==> config.mk <==
export PLATFORM = asap7
export DESIGN_NAME = voice_allocator
export DESIGN_NICKNAME = d
export VERILOG_FILES = /design/src/rtl/voice_alloc_pkg.sv /design/src/rtl/voice_slot.sv /design/src/rtl/voice_allocator.sv
export SDC_FILE = /design/constraint.sdc
export NUM_CORES = 1
export LEC_CHECK = 0
export BUFFER_PORTS_ARGS = -buffer_cell BUFx2_ASAP7_75t_R
export CAP_MARGIN = 20
export CORE_ASPECT_RATIO = 0.6
export CORE_UTILIZATION = 53
export CORNER = BC
export DETAILED_ROUTE_END_ITERATION = 6
export GPL_ROUTABILITY_DRIVEN = 0
export HOLD_SLACK_MARGIN = 8.0
export MAX_ROUTING_LAYER = M5
export PLACE_DENSITY_LB_ADDON = 0.25
export SLEW_MARGIN = 10
export SYNTH_ARGS = -nofsm -noshare
export SYNTH_HDL_FRONTEND = slang
export SYNTH_SLANG_ARGS = --single-unit
==> constraint.sdc <==
# times in ps, capacitances in fF
create_clock -name clk -period 260 [get_ports clk]
set_input_delay 39 -clock clk [delete_from_list [all_inputs] [get_ports clk]]
set_output_delay 39 -clock clk [all_outputs]
set_load 2 [all_outputs]
==> src/rtl/voice_alloc_pkg.sv <==
// rtl/voice_alloc_pkg.sv - shared widths, age limits and FSM encoding for the voice allocator
// RELEASE exists only when VOICE_ALLOC_SUSTAIN_EN is defined.
package voice_alloc_pkg;

   localparam int NOTE_W    = 7;
   localparam int VEL_W     = 7;
   localparam int DEF_AGE_W = 4;
   localparam int AGE_MAX   = (1 << DEF_AGE_W) - 1;

   typedef enum logic [1:0] {
      ST_IDLE    = 2'd0,
      ST_SCAN    = 2'd1,
      ST_APPLY   = 2'd2
`ifdef VOICE_ALLOC_SUSTAIN_EN
      , ST_RELEASE = 2'd3
`endif
   } state_t;

endpackage

==> src/rtl/voice_slot.sv <==
// rtl/voice_slot.sv - one voice: gate, note, velocity and saturating age (plus sustain hold flag)
// Hold flag and its controls exist only when VOICE_ALLOC_SUSTAIN_EN is defined.
module voice_slot
   import voice_alloc_pkg::*;
#(
   parameter int AGE_W = DEF_AGE_W
) (
   input  logic              clk,
   input  logic              rst,
   input  logic              i_wr,
   input  logic [NOTE_W-1:0] i_note,
   input  logic [VEL_W-1:0]  i_vel,
   input  logic              i_release,
   input  logic              i_age_inc,
`ifdef VOICE_ALLOC_SUSTAIN_EN
   input  logic              i_hold,
   output logic              o_held,
`endif
   output logic              o_gate,
   output logic [NOTE_W-1:0] o_note,
   output logic [VEL_W-1:0]  o_vel,
   output logic [AGE_W-1:0]  o_age
);

   localparam logic [AGE_W-1:0] AGE_SAT = {AGE_W{1'b1}};

   logic              r_gate;
   logic [NOTE_W-1:0] r_note;
   logic [VEL_W-1:0]  r_vel;
   logic [AGE_W-1:0]  r_age;
`ifdef VOICE_ALLOC_SUSTAIN_EN
   logic              r_held;
`endif

   // A write (new note or retrigger) always wins and restarts the voice's age.
   always_ff @(posedge clk) begin
      if (rst) begin
         r_gate <= 1'b0;
         r_note <= '0;
         r_vel  <= '0;
         r_age  <= '0;
`ifdef VOICE_ALLOC_SUSTAIN_EN
         r_held <= 1'b0;
`endif
      end else if (i_wr) begin
         r_gate <= 1'b1;
         r_note <= i_note;
         r_vel  <= i_vel;
         r_age  <= '0;
`ifdef VOICE_ALLOC_SUSTAIN_EN
         r_held <= 1'b0;
`endif
      end else if (i_release) begin
         r_gate <= 1'b0;
`ifdef VOICE_ALLOC_SUSTAIN_EN
         r_held <= 1'b0;
      end else if (i_hold) begin
         r_held <= 1'b1;
`endif
      end else if (i_age_inc && r_gate && (r_age != AGE_SAT)) begin
         r_age <= r_age + 1'b1;
      end
   end

   assign o_gate = r_gate;
   assign o_note = r_note;
   assign o_vel  = r_vel;
   assign o_age  = r_age;
`ifdef VOICE_ALLOC_SUSTAIN_EN
   assign o_held = r_held;
`endif

endmodule

==> src/rtl/voice_allocator.sv <==
// rtl/voice_allocator.sv - polyphony scheduler: retrigger, lowest free, else steal oldest voice
// Sustain pedal support (sustain port, RELEASE sweep) is built when VOICE_ALLOC_SUSTAIN_EN is defined.
module voice_allocator
   import voice_alloc_pkg::*;
#(
   parameter int VOICES = 8,
   parameter int IDX_W  = 3,
   parameter int AGE_W  = DEF_AGE_W
) (
   input  logic                     clk,
   input  logic                     rst,
   input  logic                     ev_valid,
   output logic                     ev_ready,
   input  logic                     ev_on,
   input  logic [NOTE_W-1:0]        ev_note,
   input  logic [VEL_W-1:0]         ev_vel,
`ifdef VOICE_ALLOC_SUSTAIN_EN
   input  logic                     sustain,
`endif
   output logic [VOICES-1:0]        voice_gate,
   output logic [VOICES*NOTE_W-1:0] voice_note,
   output logic [VOICES*VEL_W-1:0]  voice_vel,
   output logic                     upd_valid,
   output logic [IDX_W-1:0]         upd_voice,
   output logic                     steal
);

   state_t            r_state, w_next;
   logic              w_accept, w_scan, w_apply, w_rel_req;

   logic [IDX_W-1:0]  r_idx;
   logic              r_is_on;
   logic [NOTE_W-1:0] r_note;
   logic [VEL_W-1:0]  r_vel;
   logic              r_match_ok, r_free_ok;
   logic [IDX_W-1:0]  r_match_idx, r_free_idx, r_old_idx;
   logic [AGE_W-1:0]  r_old_age;

   logic              r_upd_valid, r_steal;
   logic [IDX_W-1:0]  r_upd_voice;

   logic [IDX_W-1:0]  w_tgt;
   logic              w_do_steal, w_do_off;

   logic [VOICES-1:0] w_gate, w_wr, w_inc, w_off;
   logic [NOTE_W-1:0] w_note [VOICES];
   logic [VEL_W-1:0]  w_vel  [VOICES];
   logic [AGE_W-1:0]  w_age  [VOICES];

   logic              w_cur_gate;
   logic [NOTE_W-1:0] w_cur_note;
   logic [AGE_W-1:0]  w_cur_age;

`ifdef VOICE_ALLOC_SUSTAIN_EN
   logic              r_sus_d, r_rel_pend;
   logic              w_fall, w_go_rel, w_rel_step, w_do_hold;
   logic [VOICES-1:0] w_held, w_hold;

   assign w_fall    = r_sus_d & ~sustain;
   assign w_rel_req = w_fall | r_rel_pend;
   assign w_go_rel  = (r_state == ST_IDLE) & w_rel_req;

   // A falling edge seen while busy is remembered until the FSM is back in IDLE.
   always_ff @(posedge clk) begin
      if (rst) begin
         r_sus_d    <= 1'b0;
         r_rel_pend <= 1'b0;
      end else begin
         r_sus_d <= sustain;
         if (w_go_rel) begin
            r_rel_pend <= 1'b0;
         end else if (w_fall) begin
            r_rel_pend <= 1'b1;
         end
      end
   end
`else
   assign w_rel_req = 1'b0;
`endif

   always_ff @(posedge clk) begin
      if (rst) begin
         r_state <= ST_IDLE;
      end else begin
         r_state <= w_next;
      end
   end

   always_comb begin
      w_next   = r_state;
      ev_ready = 1'b0;
      w_accept = 1'b0;
      w_scan   = 1'b0;
      w_apply  = 1'b0;
`ifdef VOICE_ALLOC_SUSTAIN_EN
      w_rel_step = 1'b0;
`endif
      case (r_state)
         ST_IDLE: begin
            if (!w_rel_req) begin
               ev_ready = 1'b1;
               if (ev_valid) begin
                  w_accept = 1'b1;
                  w_next   = ST_SCAN;
               end
            end
`ifdef VOICE_ALLOC_SUSTAIN_EN
            else begin
               w_next = ST_RELEASE;
            end
`endif
         end
         ST_SCAN: begin
            w_scan = 1'b1;
            if (r_idx == IDX_W'(VOICES - 1)) begin
               w_next = ST_APPLY;
            end
         end
         ST_APPLY: begin
            w_apply = 1'b1;
            w_next  = ST_IDLE;
         end
`ifdef VOICE_ALLOC_SUSTAIN_EN
         ST_RELEASE: begin
            w_rel_step = 1'b1;
            if (r_idx == IDX_W'(VOICES - 1)) begin
               w_next = ST_IDLE;
            end
         end
`endif
         default: w_next = ST_IDLE;
      endcase
   end

   assign w_cur_gate = w_gate[r_idx];
   assign w_cur_note = w_note[r_idx];
   assign w_cur_age  = w_age[r_idx];

   always_ff @(posedge clk) begin
      if (rst) begin
         r_idx       <= '0;
         r_is_on     <= 1'b0;
         r_note      <= '0;
         r_vel       <= '0;
         r_match_ok  <= 1'b0;
         r_free_ok   <= 1'b0;
         r_match_idx <= '0;
         r_free_idx  <= '0;
         r_old_idx   <= '0;
         r_old_age   <= '0;
         r_upd_valid <= 1'b0;
         r_upd_voice <= '0;
         r_steal     <= 1'b0;
      end else begin
         r_upd_valid <= 1'b0;
         r_steal     <= 1'b0;
         if (w_accept) begin
            r_is_on    <= ev_on & (ev_vel != '0);
            r_note     <= ev_note;
            r_vel      <= ev_vel;
            r_idx      <= '0;
            r_match_ok <= 1'b0;
            r_free_ok  <= 1'b0;
            r_old_idx  <= '0;
            r_old_age  <= '0;
         end
         if (w_scan) begin
            if (!r_match_ok && w_cur_gate && (w_cur_note == r_note)) begin
               r_match_ok  <= 1'b1;
               r_match_idx <= r_idx;
            end
            if (!r_free_ok && !w_cur_gate) begin
               r_free_ok  <= 1'b1;
               r_free_idx <= r_idx;
            end
            // Strict compare keeps the lowest index among equally old voices.
            if (w_cur_age > r_old_age) begin
               r_old_age <= w_cur_age;
               r_old_idx <= r_idx;
            end
            r_idx <= r_idx + 1'b1;
         end
         if (w_apply) begin
            r_upd_valid <= r_is_on | r_match_ok;
            r_upd_voice <= w_tgt;
            r_steal     <= w_do_steal;
         end
`ifdef VOICE_ALLOC_SUSTAIN_EN
         if (w_go_rel) begin
            r_idx <= '0;
         end
         if (w_rel_step) begin
            r_idx <= r_idx + 1'b1;
            if (w_held[r_idx]) begin
               r_upd_valid <= 1'b1;
               r_upd_voice <= r_idx;
            end
         end
`endif
      end
   end

   always_comb begin
      w_tgt      = r_old_idx;
      w_do_steal = 1'b0;
      w_do_off   = 1'b0;
`ifdef VOICE_ALLOC_SUSTAIN_EN
      w_do_hold  = 1'b0;
`endif
      if (r_is_on) begin
         if (r_match_ok) begin
            w_tgt = r_match_idx;
         end else if (r_free_ok) begin
            w_tgt = r_free_idx;
         end else begin
            w_do_steal = 1'b1;
         end
      end else if (r_match_ok) begin
         w_tgt = r_match_idx;
`ifdef VOICE_ALLOC_SUSTAIN_EN
         if (sustain) begin
            w_do_hold = 1'b1;
         end else begin
            w_do_off = 1'b1;
         end
`else
         w_do_off = 1'b1;
`endif
      end
   end

   always_comb begin
      w_wr  = '0;
      w_inc = '0;
      w_off = '0;
`ifdef VOICE_ALLOC_SUSTAIN_EN
      w_hold = '0;
`endif
      for (int i = 0; i < VOICES; i++) begin
         if (w_apply) begin
            if (IDX_W'(i) == w_tgt) begin
               w_wr[i]  = r_is_on;
               w_off[i] = w_do_off;
`ifdef VOICE_ALLOC_SUSTAIN_EN
               w_hold[i] = w_do_hold;
`endif
            end else begin
               w_inc[i] = r_is_on;
            end
         end
`ifdef VOICE_ALLOC_SUSTAIN_EN
         if (w_rel_step && (IDX_W'(i) == r_idx) && w_held[i]) begin
            w_off[i] = 1'b1;
         end
`endif
      end
   end

   for (genvar gi = 0; gi < VOICES; gi++) begin : g_slot
      voice_slot #(
         .AGE_W     (AGE_W)
      ) u_slot (
         .clk       (clk),
         .rst       (rst),
         .i_wr      (w_wr[gi]),
         .i_note    (r_note),
         .i_vel     (r_vel),
         .i_release (w_off[gi]),
         .i_age_inc (w_inc[gi]),
`ifdef VOICE_ALLOC_SUSTAIN_EN
         .i_hold    (w_hold[gi]),
         .o_held    (w_held[gi]),
`endif
         .o_gate    (w_gate[gi]),
         .o_note    (w_note[gi]),
         .o_vel     (w_vel[gi]),
         .o_age     (w_age[gi])
      );
      assign voice_note[gi*NOTE_W +: NOTE_W] = w_note[gi];
      assign voice_vel[gi*VEL_W +: VEL_W]    = w_vel[gi];
   end

   assign voice_gate = w_gate;
   assign upd_valid  = r_upd_valid;
   assign upd_voice  = r_upd_voice;
   assign steal      = r_steal;

endmodule
# [Word-level counts from Yosys, hierarchy flattened]
# Index checks and enable logic that the tools add are counted.
[totals] reg_bits=192 inputBits=18 output_inout_bits=126
[classes] add_sub_neg=9 n_lt_le_gt_ge=3 n_eq_ne=21 mux=101 bitwise_logic=13 n_reduce_logical=55
[ops] cell="$mux 1" n=79
[ops] cell="$add 4x1->4 const B" n=8
[ops] cell="$ne 4x4->1 const B" n=8
[ops] cell="$mux 3" n=9
[ops] cell="$reduce_and 2->1" n=11
[ops] cell="$bmux 7 s3" n=1
[ops] cell="$mux 4" n=5
[ops] cell="$logic_and 1x1->1" n=19
[ops] cell="$reduce_bool 2->1" n=9
[ops] cell="$reduce_or 2->1" n=9
[ops] cell="$mux 7" n=2
[ops] cell="$bmux 4 s3" n=1
[ops] cell="$eq 3x3->1 const A" n=4
[ops] cell="$not 1->1" n=10
[ops] cell="$eq 7x7->1" n=1
[ops] cell="$reduce_bool 7->1" n=1
[ops] cell="$eq 2x3->1 const A" n=2
[ops] cell="$ge 4x4->1 const B" n=1
[ops] cell="$gt 4x4->1" n=1
[ops] cell="$lt 3x4->1 const B" n=1
[ops] cell="$mux 2" n=2
[ops] cell="$ne 2x2->1 const B" n=2
[ops] cell="$not 3->4" n=1
[ops] cell="$pmux 2 s2" n=1
[ops] cell="12 further kinds" n=14

# [Longest topological paths before layout]
# Gate-level depths: netlist of the first run.
[logic_depth] ltp_word=9 mapped_depth=11

# [Modules after synthesis]
# From an unflattened synthesis of the first run, not the netlist that was laid out.
[unflattened] cells_unflattened=1286 hier_area_um2=147.958
[by_module_without_submodules] mod="voice_slot" n_inst=8 cells_per_inst=103 area_per_inst_um2=12.233
[by_module_without_submodules] mod="voice_allocator" n_inst=1 cells_per_inst=462 area_per_inst_um2=50.097

# [Worst setup path after synthesis of the first run]
# No wires, ideal clock.
[synth_timing] kind="register -> register" startpoint="reg r_match_ok" endpoint="reg g_slot[0].u_slot.r_age[2]" setup_ps=15.0 arrival_time_ps=241.8 setup_slack_ps=3.2 stages_incl_launch_ff=11 path_buffers=2 period_less_slack_ps=256.8 cell_sequence="DFFHQNx1 > BUFx3 > INVx1 > AND2x2 > AO21x1 > AND3x1 > BUFx2 > OR4x1 > OR3x1 > XOR2x2 > AND2x2"
[synth_via] elab_chain_cells=8
[synth_lines] element="start: declaration" line="voice_allocator.sv:35" text="logic r_match_ok, r_free_ok;"
[synth_lines] element="start signal: assignment" line="voice_allocator.sv:145" text="r_match_ok <= 1'b0;"
[synth_lines] element="start signal: assignment" line="voice_allocator.sv:162" text="r_match_ok <= 1'b0;"
[synth_lines] element="start signal: assignment" line="voice_allocator.sv:169" text="r_match_ok <= 1'b1;"
[synth_lines] element="$mux 3, on equally long branches" line="voice_allocator.sv:218, voice_allocator.sv:211"
[synth_lines] element="$mux 3" line="voice_allocator.sv:210" text="if (r_is_on) begin"
[synth_lines] element="$logic_not 3->1" line="voice_allocator.sv:241" text="if (IDX_W'(i) == w_tgt) begin"
[synth_lines] element="$mux 1" line="voice_allocator.sv:241"
[synth_lines] element="$mux 1" line="voice_allocator.sv:240" text="if (w_apply) begin"
[synth_lines] element="$logic_and 1x1->1 (2 in series)" line="voice_slot.sv:60" text="end else if (i_age_inc && r_gate && (r_age != AGE_SAT)) begin"
[synth_lines] element="$reduce_and 2->1 (no source line)"
[synth_lines] element="end signal: assignment" line="voice_slot.sv:61" text="r_age <= r_age + 1'b1;"
[synth_lines] element="end: declaration" line="voice_slot.sv:30" text="logic [AGE_W-1:0] r_age;"
# Parallel ways exist; a longest one is shown, timed or not.
# A chain may end at the register's enable or synchronous reset.

# [Worst setup path after layout of the first run]
[layout_timing] startpoint="reg r_idx[1]" endpoint="reg r_match_ok"
[layout_via] elab_chain_cells=8
[layout_lines] element="start: declaration" line="voice_allocator.sv:31" text="logic [IDX_W-1:0] r_idx;"
[layout_lines] element="start signal: assignment" line="voice_allocator.sv:181" text="r_idx <= r_idx + 1'b1;"
[layout_lines] element="$not 3->4 (implied by the code)" line="voice_allocator.sv:136" text="assign w_cur_note = w_note[r_idx];"
[layout_lines] element="$bmux 7 s3" line="voice_allocator.sv:136"
[layout_lines] element="$mux 7 (implied by the code) (2 in series)" line="voice_allocator.sv:136"
[layout_lines] element="$eq 7x7->1" line="voice_allocator.sv:168" text="if (!r_match_ok && w_cur_gate && (w_cur_note == r_note)) begin"
[layout_lines] element="$logic_and 1x1->1 (*)" line="voice_allocator.sv:168"
[layout_lines] element="$mux 1 (*)" line="voice_allocator.sv:168"
[layout_lines] element="$mux 1 (*)" line="voice_allocator.sv:167" text="if (w_scan) begin"
# Every way passes the cells marked *; elsewhere a longest branch is shown, timed or not. The select of a mux whose other input is x is not followed.

==> flow_summary.ini, run 1 <==
[synth]
synth_top_area_cell = DFFHQNx1
synth.area.top_cells = DFFHQNx1 41%, OA211x2 15%, NAND2x1 6.5%
synth_top_area_share_pct = 41.0
avgSynthCellArea_um2 = 0.123
ys_ff_latch = 192
synth-warning-count = 1
synth_seq_area_share_pct = 41.0
syn_area_um2 = 137
netlist-cell-type-count = 34
synth_nets = 1128
netlist_instances = 1110

[floorplan]
start_util_pct = 54.3
floorplan.die_area_um2 = 328
core-area_um2 = 251
die_h_um = 14.4
rows = 45
die_w_um = 22.7
io_pins = 144

[global_route]
overflow = 0
grt_pass1_wl_mm = 5.38
grt_max_degree = 65
grt_pass1_vias = 9586
grt.total_usage_pct = 17.1

[routing]
drt_iter0_drc = 401
viasPerCell = 7.94
drt_wl_total_mm = 3.60
drc = 0
routedWlPerCell_um = 2.57
wl_m3_mm = 1.51
num_vias = 11100
wl_m2_mm = 1.45
wl_m4_um = 581
drtPass1Iterations = 5
drt.antenna.violating_nets = 0

[sta]
relSlewSlack_pct = 69.2
worst-slew-pin-transition_ps = 98.6
setup_ws_ps = -16.3
finalSetupViolations = 11
drv_slew = 0
fin_crit_sh_pct = 106
max_freq_ghz = 3.62
rsz0062_at_grt = true
setup_tns_ps = -103
final-hold-violation-count = 0
fin_crit_ps = 276
clock_skew_ps = 4.78

[clock_network]
cts_sinks = 192
cts_root_buf = BUFx4
clkTransAtPathRegs_ps = 15
cts_tree = done
cts_buffers = 17
h-tree-depth = 4
insertion_delay_ps = 66
clk_path_buf_depth = 2

[critical_path]
reg2reg_slack_ps = -16
setup.worst_path.end_class = flip-flop
arrival_ps = 331
path_max_fanout = 22
start_kind = flip-flop
path_class = reg2reg
worstPathRequired_ps = 315

[power]
power_density_nw_per_um2 = 15000
ir_drop_uv = 7880
p_leak_uw = 0.123

[finish]
area_growth_pct = 17.9
fin_util_pct = 64.1
multiInputGateArea_um2 = 65.6
antenna_cells = 0
nFillCells = 1269
final_nets = 1319
layout-drive-gt1-share_pct = 44.4
regArea_um2 = 56.0

[run]
drv_cap = 0

[placement]
hpwlAfterDp_mm = 2.64
io_buffers = 143

[hold_path]
min_path_type = in2reg

[status]
status = complete, but fails checks
violations = setup timing
## final cells by class
cell class,instances,share of cell area [%]
tap,90,1.63
timing repair buffer,266,14.0
inverter,174,4.75
sequential,192,34.8
multi-input combinational,650,40.7
clock buffer,23,3.37
clock inverter,9,0.707
## placed cells by master, fill, tap and decap left out, drive strengths merged, types with 25 or more instances in the layout
master	netlist	routed
BUF	94	289
DFFHQN	192	192
INV	174	182
OA211	178	178
NAND2	102	102
AO21	93	93
OR3	64	64
AND3	32	32
AND2	30	30
OA21	26	26
NOR2	25	25
## worst paths after layout
check | from | cells after the start | end
setup / recovery | r_idx[1] | 10 | r_match_ok
hold / removal | ev_vel[6] | 3 | r_vel[6]
setup reg to reg | r_idx[1] | 10 | r_match_ok
hold reg to reg | g_slot[7].u_slot.o_age[3] | 1 | g_slot[7].u_slot.o_age[3]
## cells in the mapped netlist
| library cell | instances |
|---|---|
| BUFx12f | 1 |
| XNOR2x2 | 7 |
| OR4x1 | 15 |
| NOR2x2 | 1 |
| AO21x1 | 90 |
| DFFHQNx1 | 192 |
| MAJx2 | 2 |
| OA21x2 | 26 |
| AO33x2 | 2 |
| AOI21x1 | 22 |
| AO22x1 | 1 |
| NOR3x1 | 1 |
| OR3x1 | 63 |
| BUFx6f | 3 |
| BUFx3 | 9 |
| AND2x2 | 30 |
| INVx2 | 1 |
| AO32x1 | 2 |
| INVx1 | 173 |
| AO211x2 | 1 |
| OAI21x1 | 12 |
| OA211x2 | 178 |
| OR2x2 | 24 |
| NOR2x1 | 24 |
| AND3x1 | 32 |
| NAND3x1 | 1 |
| XOR2x2 | 1 |
| AO21x2 | 3 |
| NAND2x1 | 102 |
| BUFx2 | 78 |
| AOI211x1 | 5 |
| AND4x1 | 4 |
| BUFx4f | 3 |
| OR3x2 | 1 |
## worst max-delay path, cell delays in order (launching register included)
cell and delay (ps):
DFFHQNx2 49, BUFx6f 16, BUFx12f 15, BUFx3 21, OA21x2 18, AOI211x1 19
AO211x2 22, OR4x1 27, OR4x2 40, OA21x2 20, NOR2x1 7
## through the flow
step	area, µm²	total power, µW	cells	hold WS (ps)	setup slack (ps)
floorplan	137	1300	1110	35.2	3.17
global placement	150	1340	1330	36.6	-15.4
detailed placement	150	1340	1330	37.0	-16.7
CTS	161	2400	1403	8.67	-8.55
global route	161	2450	1404	8.97	-18.3
finish	161	2410	1404	11.2	-16.3
## what timing repair did
action | CTS | global route
setup buffers | 10 | 0
hold buffers | 28 | 1
resized for setup | 13 | 1
endpoints found under the setup margin | 11 | 13
hold endpoints to repair | 20 | 1
pin swaps | 15 | 1
cloned | 3 | 0
## layer usage
metal  GRT usage (%)  vias up  share of wire, %
M4              5.14      108                16
M2              35.5     5897                40
M7                 -        -                 0
M1                 -     4130                 -
M6                 -        0                 0
M5              2.03        0               1.8
M3              22.3     1006                42
## where the power goes
part / leakage (µW) / internal [µW] / switching, µW
Combinational: 0.0851 / 79.4 / 105
Clock: 0.00605 / 625 / 462
Sequential: 0.0317 / 1130 / 8.73
## sequential cells by signal, summed over array words and instances (netlist names)
register              cells
g_slot.u_slot.o_age      32
g_slot.u_slot.o_gate      8
g_slot.u_slot.o_note     56
g_slot.u_slot.o_vel      56
r_free_idx                3
r_free_ok                 1
r_idx                     3
r_is_on                   1
r_match_idx               3
r_match_ok                1
r_note                    7
r_old_age                 4
r_old_idx                 3
r_state                   2
r_vel                     7
steal                     1
upd_valid                 1
upd_voice                 3
## cells by family after synthesis
group	count (synthesis)	synth area share [%]
compound gates	342	27.3
xor+xnor	8	0.939
fa+ha+maj	2	0.192
buf+inv	268	11.1
flops	192	41.0
simple gates	298	19.5
Note: power is estimated with default switching activity, not from simulation.
==> run 2, diff against run 1 <==
--- a/config.mk
+++ b/config.mk
@@ -18,4 +18,6 @@
 export SLEW_MARGIN = 10
 export SYNTH_ARGS = -nofsm -noshare
 export SYNTH_HDL_FRONTEND = slang
+export SYNTH_HIERARCHICAL = 1
+export SYNTH_MINIMUM_KEEP_SIZE = 0
 export SYNTH_SLANG_ARGS = --single-unit
==> flow_summary.ini, run 2 <==
[synth]
synth_top_area_cell = DFFHQNx1
synth.most_common_cell = INVx1
netlist_instances = 1286
netlist_top_cells_count = 334 x INVx1, 192 x DFFHQNx1, 179 x NAND2x1, 179 x OA211x2, 41 x BUFx2
synth_xor_area_share_pct = 0
postSynth.asyncResetShare_pct = 0
synth.area.top_cells = DFFHQNx1 38%, OA211x2 14%, NAND2x1 11%
yosys.area_share.simple_pct = 23.4
synth_comb_area_leader = compound AO/OA/AOI/OAI gates
synth_seq_area_share_pct = 37.8
synth_fa_ha_area_share_pct = 0.0887
netlist-cell-type-count = 34
synth_top_area_share_pct = 37.8
synth_nets = 1304
syn_area_um2 = 148
ys.flop_type = DFFHQNx1
synth-warning-count = 40
ys_ff_latch = 192
avgSynthCellArea_um2 = 0.115
synth_compound_area_share_pct = 24.5

[floorplan]
io_pins = 144
floorplan.die_area_um2 = 352
rows = 47
start_util_pct = 54.3
die_w_um = 23.6
core-area_um2 = 273
die_h_um = 14.9

[global_route]
grt_pass1_wl_mm = 5.48
grt.total_usage_pct = 16.2
grt_pass1_vias = 9990
grt_max_degree = 31
overflow = 0

[power]
p_leak_uw = 0.123
ir_drop_uv = 8530
power_density_nw_per_um2 = 15600

[critical_path]
reg2reg_slack_ps = 2
worstSetupPathDepth = 8
path_buf_inv = 1
worstPathRequired_ps = 317
path_max_fanout = 30
rr_endpoint = r_match_idx[0]
setup.worst_path.end_class = flip-flop
slowest_stage = DFFHQNx2
crit_chain = BUFx10 > NAND2x1 > OA211x2 > OR3x1 > AO33x2 > OR5x1 > OA211x2 > AO21x2
cpMostUsedCell = OA211x2
rr_startpoint = r_idx[1]
path_class = reg2reg
reg2reg_depth = 8
path_delay_family = compound AO/OA/AOI/OAI gates
start_kind = flip-flop
arrival_ps = 316
crit_end = r_match_idx[0]
critPathLaunch = r_idx[1]
critPathMaxStageDelay_ps = 50

[finish]
final_cell_mix = 334 x INVx1, 190 x DFFHQNx1, 179 x NAND2x1, 179 x OA211x2, 169 x BUFx2
final_nets = 1471
nFillCells = 1404
area_growth_pct = 15.1
final_common_cell = INVx1
layout-drive-gt1-share_pct = 38.3
antenna_cells = 0
fin_util_pct = 62.4

[clock_network]
cts_tree = done
cts_buffers = 17
clk_path_buf_depth = 2
cts_sinks = 192
postCtsSetupBuffers = 0
cts_root_buf = BUFx8
insertion_delay_ps = 61
h-tree-depth = 4
clkTransAtPathRegs_ps = 11

[sta]
final-hold-violation-count = 0
drv_slew = 0
setup_ws_ps = 1.80
max_freq_ghz = 3.87
finalSetupViolations = 0
worst-slew-pin-transition_ps = 97.8
rsz0062_at_grt = false
fin_crit_ps = 258
clock_skew_ps = 6.23
fin_crit_sh_pct = 99.3
relSlewSlack_pct = 69.4

[run]
drv_cap = 0

[routing]
drt_wl_total_mm = 3.67
drt_iter0_drc = 304
wl_m2_mm = 1.59
num_vias = 11800
drtPass1Iterations = 6
top_layer = M5
routedWlPerCell_um = 2.35
wl_m3_mm = 1.40
drc = 0
wl_m4_um = 570
viasPerCell = 7.55
drt.antenna.violating_nets = 0

[placement]
io_buffers = 143
hpwlAfterDp_mm = 2.84
post-place-ws_ps = -1.67

[status]
status = finished, final reports clean

[hold_path]
min_path_type = in2reg
hp-start = ev_note[4]
==> run 2: cell types whose count changed in the layout (fill, tap and decap cells not counted), moves of 19 or more <==
cell,previous run,this run
AND3x1,31,12
OR3x1,63,35
AOI211x1,5,24
BUFx3,71,27
INVx1,172,334
NAND2x1,101,179
AO21x1,90,17
==> run 2: kinds of logic after synthesis <==
logic type	Yosys count
AND/OR/NAND/NOR	380
buffers and inverters	413
AO/OA/AOI/OAI	300
flip-flops	192
adder cells (fa/ha/maj)	1
==> run 2: area by class of cell <==
class                   count  area, µm²  area share [%]
clock buffers              28       7.41            4.35
clock inverters             4      0.350           0.205
inverters                 351       15.6            9.17
repair buffers            210       16.9            9.94
well taps                  94       2.74            1.61
multi-input cells         681       71.2            41.8
flip-flops and latches    192       56.0            32.9
==> run 2: worst min-delay path by stage <==
stage,cells past startpoint,to,slack [ps]
6_report,3,r_note[4],12
5_1_grt,3,r_note[1],11
4_1_cts,3,r_note[4],10
3_5_place_dp,1,g_slot[1].u_slot/o_age[3],42
3_3_place_gp,1,g_slot[5].u_slot/o_age[3],42
2_1_floorplan,1,g_slot[0].u_slot/o_age[3],40
==> run 2: layer usage <==
| layer | global-route usage, % | up-vias |
|---|---|---|
| M5 | 3.16 | 0 |
| M4 | 5.02 | 112 |
| M1 | - | 4516 |
| M6 | - | 0 |
| M2 | 34.6 | 6180 |
| M7 | - | - |
| M3 | 19.0 | 977 |
==> run 2: report_power, final <==
part	switching, µW	internal (µW)	leakage [µW]	total, µW
Sequential	8.38	1130	0.0317	1140
Combinational	140	91.8	0.0839	232
Clock	467	812	0.00758	1280
Total	616	2040	0.123	2650
==> run 2: worst min-delay path: cells and delay by family <==
family,cells,cell delay (ps)
AO/OA/AOI/OAI,1,21
buffers and inverters,2,23
==> run 2: through the flow <==
stage	power (µW)	cell area, µm²	instances	hold slack [ps]	TNS, ps
after floorplan	1350	148	1286	39.6	0
after global placement	1390	161	1504	41.7	0
after detailed placement	1390	161	1504	42.0	-9.16
after CTS	2650	170	1560	9.96	0
after global routing	2700	170	1560	11.1	0
final	2650	170	1560	12.4	0
==> run 2: repair_timing <==
| item | 4_1_cts | 5_1_grt |
|---|---|---|
| hold buffers | 24 | 0 |
| gates resized for setup | 1 | 3 |
| endpoints found under the hold margin | 17 | 0 |
| endpoints found under the setup margin | 1 | 10 |
| pin swaps | 0 | 2 |
